--- src/rtl/gfx256_rd_arbiter.sv ---
// gfx256_rd_arbiter: round-robin share of the 256-bit master read port
// between z (0), texture (1) and blend (2); GFX256_RDARB_CACHE_EN adds a line cache.
module gfx256_rd_arbiter (
   input  logic         clk_i,
   input  logic         rst_i,
   input  logic [2:0]   req_i,
   input  logic [31:0]  addr0_i,
   input  logic [31:0]  addr1_i,
   input  logic [31:0]  addr2_i,
   input  logic [31:0]  sel0_i,
   input  logic [31:0]  sel1_i,
   input  logic [31:0]  sel2_i,
   output logic [2:0]   ack_o,
   output logic [255:0] data_o,
   output logic [2:0]   busy_o,
   output logic         m_request_o,
   output logic [31:0]  m_addr_o,
   output logic [31:0]  m_sel_o,
   input  logic         m_ack_i,
   input  logic [255:0] m_data_i,
   input  logic         m_busy_i,
   input  logic         inval_i
);

   typedef enum logic [1:0] {
      IDLE,
      ISSUE,
      WAIT_ACK,
      RELEASE
   } state_t;

   state_t       state;
   logic [1:0]   ptr;
   logic [1:0]   gnt;
   logic [2:0]   mask;

   logic [2:0]   cand;
   logic [1:0]   pick;
   logic         pick_vld;
   logic [31:0]  pick_addr;
   logic [31:0]  pick_sel;

   logic         hit;
   logic [255:0] hit_line;

   function automatic logic [2:0] onehot3(input logic [1:0] idx);
      logic [2:0] r;
      r = 3'b000;
      case (idx)
         2'd1:    r = 3'b010;
         2'd2:    r = 3'b100;
         default: r = 3'b001;
      endcase
      return r;
   endfunction

   function automatic logic [1:0] next_ptr(input logic [1:0] idx);
      logic [1:0] r;
      case (idx)
         2'd0:    r = 2'd1;
         2'd1:    r = 2'd2;
         default: r = 2'd0;
      endcase
      return r;
   endfunction

   assign cand     = req_i & ~mask;
   assign pick_vld = |cand;

   // first candidate at or after ptr, searching upward modulo 3
   always_comb begin
      pick = 2'd0;
      case (ptr)
         2'd1:    pick = cand[1] ? 2'd1 : (cand[2] ? 2'd2 : 2'd0);
         2'd2:    pick = cand[2] ? 2'd2 : (cand[0] ? 2'd0 : 2'd1);
         default: pick = cand[0] ? 2'd0 : (cand[1] ? 2'd1 : 2'd2);
      endcase
   end

   // address and byte selects of the selected requester
   always_comb begin
      pick_addr = addr0_i;
      pick_sel  = sel0_i;
      case (pick)
         2'd1: begin
            pick_addr = addr1_i;
            pick_sel  = sel1_i;
         end
         2'd2: begin
            pick_addr = addr2_i;
            pick_sel  = sel2_i;
         end
         default: begin
            pick_addr = addr0_i;
            pick_sel  = sel0_i;
         end
      endcase
   end

`ifdef GFX256_RDARB_CACHE_EN
   logic         c_valid;
   logic [26:0]  c_tag;
   logic [255:0] c_line;
   logic         inval_seen;

   // an invalidate in the same cycle as a lookup wins over the hit
   assign hit      = c_valid & ~inval_i & (c_tag == pick_addr[31:5]);
   assign hit_line = c_line;

   // line fill on completed miss; invalidate seen mid-read suppresses the fill
   always_ff @(posedge clk_i) begin
      if (rst_i) begin
         c_valid    <= 1'b0;
         c_tag      <= '0;
         c_line     <= '0;
         inval_seen <= 1'b0;
      end else begin
         if (state == IDLE) begin
            inval_seen <= 1'b0;
         end else if (inval_i &&
                      (state == ISSUE || state == WAIT_ACK)) begin
            inval_seen <= 1'b1;
         end
         if (inval_i) begin
            c_valid <= 1'b0;
         end else if (state == WAIT_ACK && m_ack_i && !inval_seen) begin
            c_valid <= 1'b1;
            c_tag   <= m_addr_o[31:5];
            c_line  <= m_data_i;
         end
      end
   end
`else
   logic unused_inval;

   assign unused_inval = inval_i;
   assign hit          = 1'b0;
   assign hit_line     = '0;
`endif

   assign busy_o = (state != IDLE || m_busy_i) ? 3'b111 : mask;

   // arbitration and master handshake state machine
   always_ff @(posedge clk_i) begin
      if (rst_i) begin
         state       <= IDLE;
         ptr         <= 2'd0;
         mask        <= 3'b000;
         gnt         <= 2'd0;
         ack_o       <= 3'b000;
         data_o      <= '0;
         m_request_o <= 1'b0;
         m_addr_o    <= 32'h0000_0000;
         m_sel_o     <= 32'hFFFF_FFFF;
      end else begin
         ack_o <= 3'b000;
         case (state)
            IDLE: begin
               mask <= 3'b000;
               if (pick_vld && (hit || !m_busy_i)) begin
                  gnt <= pick;
                  if (hit) begin
                     ack_o  <= onehot3(pick);
                     data_o <= hit_line;
                     state  <= RELEASE;
                  end else begin
                     m_addr_o <= pick_addr;
                     m_sel_o  <= pick_sel;
                     state    <= ISSUE;
                  end
               end
            end
            ISSUE: begin
               m_request_o <= 1'b1;
               state       <= WAIT_ACK;
            end
            WAIT_ACK: begin
               if (m_ack_i) begin
                  data_o      <= m_data_i;
                  m_request_o <= 1'b0;
                  ack_o       <= onehot3(gnt);
                  state       <= RELEASE;
               end
            end
            RELEASE: begin
               ptr   <= next_ptr(gnt);
               mask  <= onehot3(gnt);
               state <= IDLE;
            end
            default: state <= IDLE;
         endcase
      end
   end

endmodule
--- config.mk ---
export PLATFORM = asap7
export DESIGN_NAME = gfx256_rd_arbiter
export DESIGN_NICKNAME = d
export VERILOG_FILES = /design/src/rtl/gfx256_rd_arbiter.sv
export SDC_FILE = /design/constraint.sdc
export NUM_CORES = 1
export LEC_CHECK = 0
export BUFFER_PORTS_ARGS = -buffer_cell BUFx4_ASAP7_75t_R
export CAP_MARGIN = 25
export CORE_ASPECT_RATIO = 2
export CORE_MARGIN = 1.5
export CORE_UTILIZATION = 40
export CORNER = TC
export CTS_CLUSTER_SIZE = 40
export DETAILED_ROUTE_END_ITERATION = 10
export GPL_ROUTABILITY_DRIVEN = 1
export PLACE_DENSITY_LB_ADDON = 0.3
export SYNTH_ARGS = -nofsm -noshare
export SYNTH_HDL_FRONTEND = slang
export SYNTH_SLANG_ARGS = --single-unit
--- constraint.sdc ---
# times in ps, capacitances in fF
create_clock -name clk_i -period 370 [get_ports clk_i]
set_clock_uncertainty 20 [all_clocks]
set_input_delay 92.5 -clock clk_i [delete_from_list [all_inputs] [get_ports clk_i]]
set_output_delay 92.5 -clock clk_i [all_outputs]
set_load 2 [all_outputs]
# ---- After elaboration in Yosys (flattened, before gate mapping)
# Index checks and enable logic that the tools add are counted.
dict set report totals {
  output_inout_bits 327
  word_cells 56
  reg_bits 333
  input_bits 456
}
dict set report op_classes {
  mux 18
  bitwise_logic 4
  eq_ne 11
  n_reduce_logical 14
}
# operator count
set op_table {}
lappend op_table {{32-bit one-hot mux with 2 select lines} 2}
lappend op_table {{2-bit two-way mux} 7}
lappend op_table {{3-bit one-hot mux with 2 select lines} 2}
lappend op_table {{2-bit equality test (second input constant)} 5}
lappend op_table {{2-bit by 1-bit equality test with 1-bit output (second input constant)} 4}
lappend op_table {{2-bit one-hot mux with 2 select lines} 2}
lappend op_table {{2-bit one-hot mux with 4 select lines} 1}
lappend op_table {{2-bit AND reduction} 4}
lappend op_table {{2-bit nonzero test} 3}
lappend op_table {{3-bit OR reduction} 2}
lappend op_table {{2-bit zero test} 2}
lappend op_table {{2-bit inequality test (second input constant)} 2}
lappend op_table {{3-bit bitwise AND} 1}
lappend op_table {{3-bit two-way mux} 1}
lappend op_table {{3-bit NOT} 1}
lappend op_table {{1-bit two-way mux} 2}
lappend op_table {{1-bit NOT} 2}
lappend op_table {{1-bit one-hot mux with 2 select lines} 1}
lappend op_table {{1-bit logical AND} 1}
lappend op_table {{1-bit zero test} 1}
lappend op_table {{1-bit logical OR} 1}

# ---- Depth between registers and ports, before layout
# Gate-level depths: netlist of run 1.
dict set report logic_depth {
  depth_word 7
  mapped_depth 10
  mapped_depth_nobuf 5
}

# ---- Worst setup path before layout of run 1
# Ideal clock, no wire load.
dict set report synth_timing {
  path_type {input to register}
  start {in req_i[1]}
  end {reg m_sel_o[10]}
  setup_time_ps 20.7
  t_arrival_ps 317.9
  required_ps 329.3
  setup_slack_ps 11.4
  n_path_buf 4
  cell_stages 9
  cell_sequence {AND2x2 OA211x2 BUFx6f OR2x2 BUFx3 BUFx4f BUFx2 OR3x1 AOI22x1}
}
dict set report synth_via {
  elab_chain_cells 6
  elab_cells_between_ends 11
  classes_between {eq/ne (2); mux (5); bitwise (1); reduce/logical (3)}
}
# element line_no
set synth_lines {}
lappend synth_lines {{from (decl)} 6} ;# input logic [2:0] req_i,
lappend synth_lines {{3-bit bitwise AND *} 67} ;# assign cand = req_i & ~mask;
lappend synth_lines {{2-bit two-way mux (2 in a row)} 76} ;# default: pick = cand[0] ? 2'd0 : (cand[1] ? 2'd1 : 2'd2);
lappend synth_lines {{2-bit one-hot mux with 2 select lines} 73} ;# case (ptr)
lappend synth_lines {{2-bit equality test / 2-bit by 1-bit equality test with 1-bit output (equally long branches)} 84} ;# case (pick)
lappend synth_lines {{32-bit one-hot mux with 2 select lines} 84}
lappend synth_lines {{to (signal assigned)} 168} ;# m_sel_o <= pick_sel;
lappend synth_lines {{to (decl)} 18} ;# output logic [31:0] m_sel_o,
# Every way passes the cells marked *; elsewhere a longest branch is shown, timed or not.
# A chain may end at the register's enable or synchronous reset.

# ---- Worst setup path after layout of run 1
dict set report layout_timing {
  start {reg state[0]}
  end {out busy_o[2]}
}
dict set report layout_via {
  elab_chain_cells 3
}
# element line_no
set layout_lines {}
lappend layout_lines {{from (decl)} 32} ;# state_t state;
lappend layout_lines {{from (signal assigned)} 146} ;# state <= IDLE;
lappend layout_lines {{from (signal assigned)} 165} ;# state <= RELEASE;
lappend layout_lines {{from (signal assigned)} 169} ;# state <= ISSUE;
lappend layout_lines {{2-bit nonzero test} 141} ;# assign busy_o = (state != IDLE || m_busy_i) ? 3'b111 : mask;
lappend layout_lines {{1-bit logical OR} 141}
lappend layout_lines {{3-bit two-way mux} 141}
lappend layout_lines {{to (decl)} 15} ;# output logic [2:0] busy_o,
# No other way between the ends.

==> impl.org, run 1 <==
** Timing
- Maximum clock frequency :: 2801 MHz
- Unrepaired setup endpoints after global routing :: false
- The worst path meets setup with 12.94 ps of slack.
- The hold violation total from the final report was 0.
- In this run the tightest slew margin relative to its limit is 36.22%.
- The max-slew violation count came to 0.
- Number of setup violations in the final report :: 0
- Summed over all failing endpoints, the final setup total negative slack is 0 ps.
- Period Utilization, post-route :: 96.50%
- At the pin with the least slew margin, the transition time is 204.1 ps.
- Subtracting the final worst setup slack from the clock period gives 357.1 ps.

** Critical path
- Flop-to-flop setup slack :: 38 ps
- The slowest stage of the critical path is the DFFHQNx1_ASAP7_75t_R cell.
- For the worst setup path, the data required time is 258 ps.
- Total number of cells along the worst setup path :: 4
- The largest single stage delay on the critical path is 59 ps.
- Arrival time at the worst endpoint :: 245 ps
- Of all nets on the critical path, the largest fanout is 3.
- Path type of the worst setup path :: reg2out
- Critical Path Start Type :: register
- The worst register-to-register path has a depth of 6.
- STA classifies the critical path endpoint as a primary output.
- Buffers plus inverters on the worst setup path :: 2
- Cell family contributing the most delay on the critical path :: flip-flops
- Cell-by-cell trace of the critical path :: BUFx3 > AND3x2 > NAND2x1 > BUFx4

** Cells and area
- Finished Core Util :: 56.56%
- Fraction of layout cells with a size suffix above 1 :: 46.06%
- 0 antenna diodes ended up in the layout.
- Signed area change from the synthesized netlist to the final layout :: 40.13%
- Total Nets Final :: 2933

** Clock network
- The clock passes through at most 3 buffers.
- Number of hold buffers added after CTS :: 0
- Number of buffers created by CTS :: 17
- Number of clock sinks :: 333
- TritonCTS built the clock tree.
- In this run the clock root is driven by a BUFx8_ASAP7_75t_R.
- Post-CTS clock slew at the launch and capture registers of the worst setup and hold paths :: 19 ps
- Clock latency on the worst-skew pair :: 88 ps
- CTS built an H-tree with a depth of 1.

** GRT
- Number of global-route vias before repair :: 17370
- For this run the aggregate overflow at the end of global routing stands at 0.
- Tot GR Track Use :: 11.93%
- Pin count of the biggest net entering global routing :: 118
- First-pass GRT wire length :: 10710 um

** Placement
- Before CTS, the worst setup slack after placement is 11.73 ps.
- The wire-length estimate of the detail-placed layout is 6032 um.
- Routability-driven placement finished with a final weighted congestion of 0.6026.
- Buffers placed on the I/O ports in this run total 781.

** Route
- Average via count per standard cell :: 6.790
- The first detailed-routing pass took 4 iterations.
- The routed design uses 1629 um of M4 wire.
- Final wirelength :: 7489 um
- Final routed wire length divided by cell count :: 2.739 um
- Sum of M3 wire segment lengths after detailed routing :: 3178 um
- The detailed router put a total of 2368 um of wire on M2.
- In this run, the number of DRC markers left after iteration 0 of detailed routing was 477.
- After detailed routing, the number of remaining DRC violations is 0.
- DR vias :: 18570
- The count of nets left with antenna violations once routing finished came out at 0.

** Power and ir drop
- IR Drop Worst-Case VDD :: 0.009559 V
- Power per cell area :: 8669 nW/um^2
- Leakage Power :: 322.2 nW

** Logic synthesis
- Sequential elements use 43.42% of the synthesized area.
- Summed instance area of the synthesized netlist :: 223.7 sq um
- Summed over all instances, the cell type with the most area after synthesis is DFFHQNx1_ASAP7_75t_R.
- After synthesis, the netlist uses 30 different library cells.
- Yosys attributes the largest share of cell area to DFFHQNx1_ASAP7_75t_R 43%, OA211x2_ASAP7_75t_R 14%, NAND2x1_ASAP7_75t_R 13%, INVx1_ASAP7_75t_R 7.8%, AOI221x1_ASAP7_75t_R 5.8%.
- Syn avg cell area :: 0.1262 sq um
- In this run, synthesis produced a sequential element count of 333.
- After technology mapping, the gate count stands at 1772.
- Counting every net in the synthesized netlist gives 2228.
- Count of synthesis-stage warnings from yosys :: 1
- Summed over its instances, the top area cell type makes up 43.42% of the synthesized netlist area.

** Die
- Horizontal extent of the die :: 19.72 um
- Die Footprint :: 718.6 sq um
- After floorplanning, the core was sized to cover 554.1 sq um.
- Pin placement for this block handled 783 I/O pins.
- The floorplan step set the die height to 36.44 um.
- The initial utilization of the core area, before any placement, comes to 40.36%.
- In this run the core area contains 123 standard-cell rows.

** Hold path
- Hold Path Stages :: 2
- The worst hold path belongs to the class in2reg.

** Outcome
- The flow ran to the end, and the final reports show no timing, DRC or antenna violations.

** Run
- Reported max-cap violation count :: 0
[layout by cell type, fill, tap and decap left out, types with 14 or more instances in the layout]
| master | count |
|---|---|
| BUFx4_ASAP7_75t_R | 781 |
| INVx1_ASAP7_75t_R | 400 |
| DFFHQNx1_ASAP7_75t_R | 332 |
| NAND2x1_ASAP7_75t_R | 327 |
| OA211x2_ASAP7_75t_R | 261 |
| OR3x1_ASAP7_75t_R | 102 |
| AOI22x1_ASAP7_75t_R | 65 |
| AOI221x1_ASAP7_75t_R | 64 |
| AND4x1_ASAP7_75t_R | 32 |
| BUFx6f_ASAP7_75t_R | 25 |
| BUFx3_ASAP7_75t_R | 23 |
| BUFx16f_ASAP7_75t_R | 14 |
[metrics by stage]
stage / power, mW / instance area, sq um / std cells / hold WS [ps]
2_1_floorplan: 1.679 / 223.7 / 1772 / 30.86
3_3_place_gp: 2.010 / 306.3 / 2701 / 32.04
3_5_place_dp: 2.017 / 306.3 / 2701 / 32.43
4_1_cts: 2.731 / 313.4 / 2734 / 7.309
5_1_grt: 2.789 / 313.4 / 2734 / 6.107
6_report: 2.717 / 313.4 / 2734 / 12.16
[cells in the mapped netlist]
cell type	count
BUFx2_ASAP7_75t_R	143
BUFx6f_ASAP7_75t_R	1
AOI21x1_ASAP7_75t_R	2
INVx1_ASAP7_75t_R	401
OAI21x1_ASAP7_75t_R	1
AND2x2_ASAP7_75t_R	6
NAND3x1_ASAP7_75t_R	1
AND3x1_ASAP7_75t_R	4
OR4x1_ASAP7_75t_R	2
AND5x1_ASAP7_75t_R	1
AND4x1_ASAP7_75t_R	32
AOI221x1_ASAP7_75t_R	64
AO31x2_ASAP7_75t_R	1
NAND2x1_ASAP7_75t_R	327
AOI211x1_ASAP7_75t_R	1
OR2x2_ASAP7_75t_R	2
DFFHQNx1_ASAP7_75t_R	333
NOR2x1_ASAP7_75t_R	6
XOR2x2_ASAP7_75t_R	1
BUFx4f_ASAP7_75t_R	2
OR3x1_ASAP7_75t_R	102
XNOR2x2_ASAP7_75t_R	1
AO21x1_ASAP7_75t_R	2
AO221x1_ASAP7_75t_R	1
OA211x2_ASAP7_75t_R	261
BUFx3_ASAP7_75t_R	2
OA21x2_ASAP7_75t_R	5
AO222x2_ASAP7_75t_R	1
AOI22x1_ASAP7_75t_R	65
AO32x1_ASAP7_75t_R	1
[path summary, 6_finish.rpt]
kind,end,from
max,busy_o[2],state[0]$_SDFFE_PP0P_
min,state[1]$_SDFFE_PP0P_,rst_i
max reg2reg,m_addr_o[28]$_SDFFE_PP0P_,ptr[0]$_SDFFE_PP0P_
min reg2reg,m_sel_o[29]$_SDFFE_PP1P_,m_sel_o[29]$_SDFFE_PP1P_
[flip-flops by register name, summed over array words and instances (netlist names)]
register     count
mask             3
m_sel_o         32
ptr              2
m_addr_o        32
m_request_o      1
gnt              2
state            2
data_o         256
ack_o            3
[kinds of logic after synthesis]
logic type	after synthesis	share of synthesized area [%]
buf+inv	549	12.75
simple gates	483	19.16
xor+xnor	2	0.1434
compound gates	405	24.53
flops	333	43.42
[area by class of cell]
class,instances,area [sq um]
repair buffers,834,86.62
flip-flops and latches,333,97.12
clock buffers,24,6.240
multi-input cells,890,98.07
inverters,401,17.58
clock inverters,6,0.6124
well taps,246,7.173
fillers,2756,240.7
[report_power, final]
part	switching, mW	internal, mW
clock	0.377	0.361
sequential	0.0600	1.20
combinational	0.320	0.397
total	0.757	1.96
[per-layer routing]
metal	up-vias	part of all wire [%]	GRT usage (%)
M7	-	0	0
M6	0	0	0
M5	0	4.2	2.809
M4	242	22	11.75
M3	1541	42	22.14
M2	9550	32	22.50
M1	7232	-	-
[repair_timing]
action,in CTS,in global routing
endpoints found under the setup margin,3,0
resized for setup,2,0
setup buffers,3,0
Power figures use the tool's default switching activity.
==> run 2: changes to the inputs <==
--- a/config.mk
+++ b/config.mk
@@ -15,6 +15,7 @@
 export DETAILED_ROUTE_END_ITERATION = 10
 export GPL_ROUTABILITY_DRIVEN = 1
 export PLACE_DENSITY_LB_ADDON = 0.3
+export REMOVE_ABC_BUFFERS = 1
 export SYNTH_ARGS = -nofsm -noshare
 export SYNTH_HDL_FRONTEND = slang
 export SYNTH_SLANG_ARGS = --single-unit
==> impl.org, run 2 (synthesis results as in run 1) <==
** Outcome
- Run status: finished clean (unchanged).

** Power and ir drop
- Leakage Power :: 322.3 nW (was 322.2 nW)
- Final Total Pwr :: 2.712 mW (was 2.717 mW)
- The power density relative to cell area is 8642 nW/um^2 (was 8669 nW/um^2).
- IR Drop Worst-Case VDD :: 0.008834 V (was 0.009559 V)

** Route
- The wire length on M2 was 2334 um (was 2368 um).
- The number of nets with antenna violations after detailed routing was 0 (unchanged).
- DR vias :: 18450 (was 18570)
- Residual DRC :: 0 (unchanged)
- Starting DRT DRC Count :: 420 (was 477)
- First-pass iteration count of the detailed router :: 4 (unchanged)
- Sum of M3 wire segment lengths after detailed routing :: 3113 um (was 3178 um)
- The average routed wire per standard cell was 2.698 um (was 2.739 um).
- The total wirelength of the detailed-routed design was 7379 um (was 7489 um).
- Average via count per standard cell :: 6.746 (was 6.790)
- WL M4 :: 1507 um (was 1629 um)

** Cells and area
- Highest-count cells in the layout ignoring fill and taps: 781 x BUFx4_ASAP7_75t_R, 400 x INVx1_ASAP7_75t_R, 333 x DFFHQNx1_ASAP7_75t_R (was 781 x BUFx4_ASAP7_75t_R, 400 x INVx1_ASAP7_75t_R, 332 x DFFHQNx1_ASAP7_75t_R).
- Signed area change from the synthesized netlist to the final layout :: 40.31% (was 40.13%)
- The register name with the most flops is data_o (unchanged).
- Finished Core Util :: 56.63% (was 56.56%)
- Antenna diode instance count :: 0 (unchanged)
- Total Nets Final :: 2934 (was 2933)
- Final Instance Area :: 313.8 sq um (was 313.4 sq um)
- The most common library cell in the layout ignoring fill and taps is BUFx4_ASAP7_75t_R (unchanged).
- Regs by FF count: data_o (256), m_addr_o (32), m_sel_o (32) (unchanged).
- Number of flip-flops under the largest register name :: 256 (unchanged)
- Fraction of layout cells with a size suffix above 1 :: 46.04% (was 46.06%)

** Die
- The chip height came to 36.44 um (unchanged).
- Die Footprint :: 718.6 sq um (unchanged)
- The total core area was 554.1 sq um (unchanged).
- The number of core rows was 123 (unchanged).
- I/O pin total :: 783 (unchanged)
- Horizontal extent of the die :: 19.72 um (unchanged)
- Initial standard-cell utilization of the core :: 40.36% (unchanged)

** GRT
- Pin count of the biggest net entering global routing :: 92 (was 118)
- First-pass GRT wire length :: 10580 um (was 10710 um)
- The total congestion overflow was 0 (unchanged).
- Number of global-route vias before repair :: 17500 (was 17370)
- The global-route usage over all layers is 11.81% (was 11.93%).

** Critical path
- The depth of the worst register-to-register path is 6 (unchanged).
- Arrival time at the worst endpoint :: 408 ps (was 245 ps)
- Destination of the critical timing path :: m_addr_o[27]$_SDFFE_PP0P_ (was busy_o[2])
- The critical path data required time came to 422 ps (was 258 ps).
- Cell-by-cell trace of the critical path: XOR2x2 > AOI211x1 > AO31x2 > BUFx3 > AOI221x1 > AOI221x1 (was BUFx3 > AND3x2 > NAND2x1 > BUFx4).
- Cell family contributing the most delay on the critical path :: compound AO/OA/AOI/OAI gates (was flip-flops)
- The instance count on the critical path came to 6 (was 4).
- R2R Path Start :: ptr[0]$_SDFFE_PP0P_ (unchanged)
- Most frequent CP cell :: AOI221x1_ASAP7_75t_R
- Critical Path Start Type :: register (unchanged)
- Flop-to-flop setup slack :: 14 ps (was 38 ps)
- Slowest cell delay on critical path :: 73 ps (was 59 ps)
- Buffers plus inverters on the worst setup path :: 1 (was 2)
- The category of the critical setup timing path was reg2reg (was reg2out).
- The beginning of the critical path is ptr[0]$_SDFFE_PP0P_ (was state[0]$_SDFFE_PP0P_).
- Slowest cell on the critical path :: DFFHQNx1_ASAP7_75t_R (unchanged)
- The capturing element type of the critical path is a register (was primary output).
- The capture point of the worst reg-to-reg path is m_addr_o[27]$_SDFFE_PP0P_ (was m_addr_o[28]$_SDFFE_PP0P_).
- The critical-path maximum fanout is 20 (was 3).

** Timing
- Transition time of the tightest slew-check pin :: 185.8 ps (was 204.1 ps)
- Number of setup violations in the final report :: 0 (unchanged)
- The time the final worst path needs with I/O delays and setup came to 356.1 ps (was 357.1 ps).
- Worst relative slew slack :: 41.94% (was 36.22%)
- Hold WS :: 14.42 ps (was 12.16 ps)
- Final Hold Vio Count :: 0 (unchanged)
- Unrepaired setup endpoints after global routing: false (unchanged).
- Final count of pins violating max slew :: 0 (unchanged)
- Maximum clock frequency :: 2808 MHz (was 2801 MHz)
- Period Utilization, post-route :: 96.24% (was 96.50%)

** Clock network
- The TritonCTS clock tree was done (unchanged).
- The number of clock sinks came to 333 (unchanged).
- Number of buffers created by CTS :: 17 (unchanged)
- Buffer levels on the longest clock path :: 3 (unchanged)
- The clock insertion delay at the later pin of the skew report was 91 ps (was 88 ps).
- The quantity of hold-fixing buffers added after cts was 0 (unchanged).
- Level count of the clock H-tree :: 1 (unchanged)
- Post-CTS clock slew at the launch and capture registers of the worst setup and hold paths :: 20 ps (was 19 ps)
- Root buffer selected by CTS :: BUFx8_ASAP7_75t_R (unchanged)

** Run
- The max capacitance violation total was 0 (unchanged).

** Placement
- The number of input and output port buffers inserted is 781 (unchanged).
- The last weighted congestion value of the routability-driven placer was 0.6023 (was 0.6026).
- The half-perimeter wire length after detailed placement came to 5958 um (was 6032 um).
- Dpl cell area :: 306.2 sq um (was 306.3 sq um)

** Hold path
- The worst hold path class is in2reg (unchanged).
## run 2: report_power, final
| group | internal, mW | switching (mW) |
|---|---|---|
| sequential | 1.20 | 0.0608 |
| clock | 0.351 | 0.387 |
| combinational | 0.396 | 0.317 |
| total | 1.95 | 0.764 |
## run 2: final cells by class
class                           count  area, sq um
Tap cell                          246        7.173
Sequential cell                   333        97.10
Fill cell                        2788        240.3
Clock inverter                      9        1.312
Inverter                          401        17.58
Multi-Input combinational cell    890        98.17
Timing Repair Buffer              835        86.59
Clock buffer                       21        5.890
## run 2: how the worst min path moves through the flow
stage | start | to | slack [ps] | depth (start not counted)
floorplan | m_sel_o[0]$_SDFFE_PP1P_ | m_sel_o[0]$_SDFFE_PP1P_ | 31 | 1
global placement | m_sel_o[5]$_SDFFE_PP1P_ | m_sel_o[5]$_SDFFE_PP1P_ | 32 | 1
detailed placement | m_sel_o[3]$_SDFFE_PP1P_ | m_sel_o[3]$_SDFFE_PP1P_ | 32 | 1
CTS | m_ack_i | ack_o[1]$_SDFF_PP0_ | 9 | 2
global route | m_ack_i | ack_o[1]$_SDFF_PP0_ | 10 | 2
finish | m_ack_i | ack_o[1]$_SDFF_PP0_ | 14 | 2
## run 2: what timing repair did
| action | 4_1_cts | 5_1_grt |
|---|---|---|
| hold endpoints to repair | 0 | 0 |
| setup buffers | 2 | 0 |
| gates resized for setup | 3 | 1 |
| setup endpoints to repair | 3 | 3 |
## run 2: stage by stage
| step | TNS, ps | setup slack [ps] | instances |
|---|---|---|---|
| 4_1_cts | 0 | 3.482 | 2735 |
| 6_report | 0 | 13.93 | 2735 |
| 3_5_place_dp | 0 | 13.13 | 2703 |
| 3_3_place_gp | 0 | 15.53 | 2703 |
| 2_1_floorplan | -442927 | -1621 | 1624 |
| 5_1_grt | 0 | 1.359 | 2735 |
## run 2: layer usage
| metal | global-route usage (%) | up-vias |
|---|---|---|
| M1 | - | 7234 |
| M2 | 22.49 | 9483 |
| M3 | 21.68 | 1450 |
| M4 | 10.36 | 280 |
| M5 | 4.142 | 2 |
| M6 | 0 | 0 |
| M7 | 0 | - |
## run 2: worst register-to-register path, delay by kind of cell, from the launching register on
| family | cells | stage delay, ps |
|---|---|---|
| DFF | 1 | 73 |
| xor gates and xnor gates | 1 | 57 |
| buffers and inverters | 1 | 47 |
| AOI/OAI and AO/OA | 4 | 141 |
==> run 3: changes to the inputs <==
==> constraint.sdc (replaced) <==
# times in ps, capacitances in fF
create_clock -name clk_i -period 450 [get_ports clk_i]
set_clock_uncertainty 20 [all_clocks]
set_input_delay 112.5 -clock clk_i [delete_from_list [all_inputs] [get_ports clk_i]]
set_output_delay 112.5 -clock clk_i [all_outputs]
set_load 2 [all_outputs]
==> impl.org, run 3 (synthesis results as in run 1) <==
** Clock network
- The quantity of hold-fixing buffers added after cts is 0 (unchanged).
- The clock insertion delay at the later pin of the skew report came to 92 ps (was 91 ps).
- Post-CTS clock slew at the launch and capture registers of the worst setup and hold paths :: 24 ps (was 20 ps)
- Setup repair bufs after CTS :: 0 (was 2)
- Level count of the clock H-tree :: 1 (unchanged)
- Number of buffers created by CTS :: 17 (unchanged)
- CTS-repair resized insts :: 0 (was 3)
- The buffer depth of the longest clock path is 3 (unchanged).
- CTS tree :: done (unchanged)
- The number of clock sinks is 333 (unchanged).
- The root cell of the clock tree is BUFx8_ASAP7_75t_R (unchanged).

** Power and ir drop
- Switching fraction of total power :: 27.79% (was 28.19%)
- Leakage Power :: 320.3 nW (was 322.3 nW)
- The maximum resistive drop on vdd is 0.008032 V (was 0.008834 V).
- Power per cell area :: 7051 nW/um^2 (was 8642 nW/um^2)
- The sequential power share is 47.2% (was 46.5%).
- Final Total Pwr :: 2.201 mW (was 2.712 mW)
- Internal Dissipation :: 1.589 mW (was 1.947 mW)
- Clock share of power :: 26.4% (was 27.2%)
- Total net switching power :: 0.6116 mW (was 0.7644 mW)
- The part of the total power dissipated in combinational logic is 26.4% (was 26.3%).

** Die
- Die Footprint :: 718.6 sq um (unchanged)
- Placeable core area :: 554.1 sq um (unchanged)
- The number of core rows came to 123 (unchanged).
- Vert. Die Dim :: 36.44 um (unchanged)
- The number of I/O pins is 783 (unchanged).
- The starting density of the core is 40.36% (unchanged).
- The die outline width came to 19.72 um (unchanged).

** Placement
- The pre-CTS setup slack came to 55.32 ps (was 13.13 ps).
- Post-detailed-placement half-perimeter wirelength :: 5924 um (was 5958 um)
- Cell count after placement :: 2704 (was 2703)
- The last weighted congestion value of the routability-driven placer was 0.6267 (was 0.6023).
- The number of input and output port buffers inserted came to 781 (unchanged).

** Route
- Residual DRC :: 0 (unchanged)
- Count of nets left with antenna violations after detail routing :: 0 (unchanged)
- The wire length on M2 is 2326 um (was 2334 um).
- The via count of the routed design is 18640 (was 18450).
- Starting DRT DRC Count :: 338 (was 420)
- The average routed wire per standard cell was 2.672 um (was 2.698 um).
- The total length of routed M4 wires is 1476 um (was 1507 um).
- Average via count per standard cell :: 6.822 (was 6.746)
- First-pass iteration count of the detailed router :: 4 (unchanged)
- Sum of M3 wire segment lengths after detailed routing :: 3051 um (was 3113 um)
- The total wirelength of the detailed-routed design came to 7299 um (was 7379 um).

** Cells and area
- The share of cells above drive strength 1 was 45.94% (was 46.04%).
- Antenna diode instance count :: 0 (unchanged)
- Non-filler instance count after layout :: 2732 (was 2735)
- Total Nets Final :: 2933 (was 2934)
- The layout overhead on the synthesized area came to 39.58% (was 40.31%).
- Regs by FF count: data_o (256), m_addr_o (32), m_sel_o (32) (unchanged).
- Highest-count cells in the layout ignoring fill and taps: 781 x BUFx4_ASAP7_75t_R, 400 x INVx1_ASAP7_75t_R, 333 x DFFHQNx1_ASAP7_75t_R (unchanged).
- The utilization after layout came to 56.34% (was 56.63%).
- The flip-flop count of the largest register after layout was 256 (unchanged).
- Most common library cell in the layout ignoring fill and taps :: BUFx4_ASAP7_75t_R (unchanged)
- Top register by number of flip-flops :: data_o (unchanged)

** Timing
- Unrepaired setup endpoints after global routing: false (unchanged).
- Transition time of the tightest slew-check pin :: 157.8 ps (was 185.8 ps)
- The post-route worst setup slack was 49.41 ps (was 13.93 ps).
- The normalized max-slew margin was 50.69% (was 41.94%).
- Dividing the final minimum period by the clock period gives 89.02%.
- Final count of pins violating max slew :: 0 (unchanged)
- Maximum clock frequency :: 2496 MHz
- The number of setup violations in the final report was 0 (unchanged).
- Shortest period the worst path allows :: 400.6 ps
- The hold violation total from the final report came to 0 (unchanged).

** Critical path
- The critical path arrival is 268 ps (was 408 ps).
- Required time worst endpoint :: 318 ps (was 422 ps)
- The kind of start point of the critical path is a register (unchanged).
- Flop-to-flop setup slack :: 90 ps (was 14 ps)
- The depth of the worst register-to-register path is 6 (unchanged).
- R2R Path Start :: state[0]$_SDFFE_PP0P_ (was ptr[0]$_SDFFE_PP0P_)
- The critical-path maximum fanout came to 10 (was 20).
- Critical path endpoint category :: primary output (was register)
- Path type of the worst setup path :: reg2out (was reg2reg)
- Capturing point of the worst reg2reg path :: data_o[100]$_SDFFE_PP0P_ (was m_addr_o[27]$_SDFFE_PP0P_)

** GRT
- The via count of the first global-routing pass was 17550 (was 17500).
- First-pass GRT wire length :: 10460 um (was 10580 um)
- Tot GR Track Use :: 11.64% (was 11.81%)
- Pin count of the biggest net entering global routing :: 97 (was 92)
- Total gr overflow :: 0 (unchanged)

** Hold path
- The launch instance of the worst min-delay path was m_sel_o[19]$_SDFFE_PP1P_ (was m_ack_i).
- The worst hold path class was reg2reg (was in2reg).
- Sink of the worst hold path :: m_sel_o[19]$_SDFFE_PP1P_ (was ack_o[1]$_SDFF_PP0_)
- Hold Path Stages :: 1 (was 2)

** Outcome
- Run status: finished clean (unchanged).

** Run
- The max capacitance violation total is 0 (unchanged).
## run 3: cell types whose count changed in the layout (fill, tap and decap cells not counted), moves of 2 or more
cell | previous run | this run
BUFx6f_ASAP7_75t_R | 29 | 23
BUFx3_ASAP7_75t_R | 23 | 28
BUFx2_ASAP7_75t_R | 0 | 3
INVx3_ASAP7_75t_R | 4 | 2
## run 3: worst max-delay path, cell delays in order, from the launching register on
cell and delay [ps]:
DFFHQNx1_ASAP7_75t_R 86, AND3x1_ASAP7_75t_R 50, NAND2x1_ASAP7_75t_R 14, BUFx4_ASAP7_75t_R 30
## run 3: worst max-delay path by stage
stage	start	endpoint	slack, ps	cells past startpoint
floorplan	m_ack_i	data_o[0]$_SDFFE_PP0P_	-1546	3
global placement	req_i[1]	m_addr_o[11]$_SDFFE_PP0P_	57	7
detailed placement	req_i[1]	m_addr_o[11]$_SDFFE_PP0P_	55	7
CTS	state[1]$_SDFFE_PP0P_	busy_o[2]	44	3
global route	state[1]$_SDFFE_PP0P_	busy_o[2]	40	3
finish	state[1]$_SDFFE_PP0P_	busy_o[2]	49	3
## run 3: power groups by stage
stage | clock (mW) | combinational, mW | sequential, mW
2_1_floorplan | 0 | 0.465 | 1.07
3_3_place_gp | 0 | 0.578 | 1.07
4_1_cts | 0.588 | 0.585 | 1.04
6_report | 0.581 | 0.582 | 1.04
5_1_grt | 0.612 | 0.608 | 1.04
3_5_place_dp | 0 | 0.582 | 1.07
## run 3: routing by layer
metal / vias to the layer above / global-route usage [%] / share of wire (%)
M5: 0 / 4.313 / 6.1
M2: 9605 / 22.54 / 32
M4: 284 / 9.731 / 20
M1: 7230 / - / -
M3: 1518 / 21.24 / 42
M6: 0 / 0 / 0
M7: - / 0 / 0
## run 3: final cells by class
| type | instances | area, sq um |
|---|---|---|
| Timing Repair Buffer | 834 | 85.92 |
| Multi-Input combinational cell | 890 | 98.05 |
| Clock inverter | 5 | 0.4520 |
| Fill cell | 2779 | 242.0 |
| Sequential cell | 333 | 97.10 |
| Clock buffer | 23 | 5.905 |
| Inverter | 401 | 17.58 |
| Tap cell | 246 | 7.173 |
## run 3: per-stage QoR
stage          TNS, ps  hold WS (ps)  area (sq um)
2_1_floorplan  -418628         30.88         212.7
3_3_place_gp         0         32.02         305.8
3_5_place_dp         0         32.61         305.8
4_1_cts              0         29.45         312.2
5_1_grt              0         27.90         312.2
6_report             0         32.47         312.2
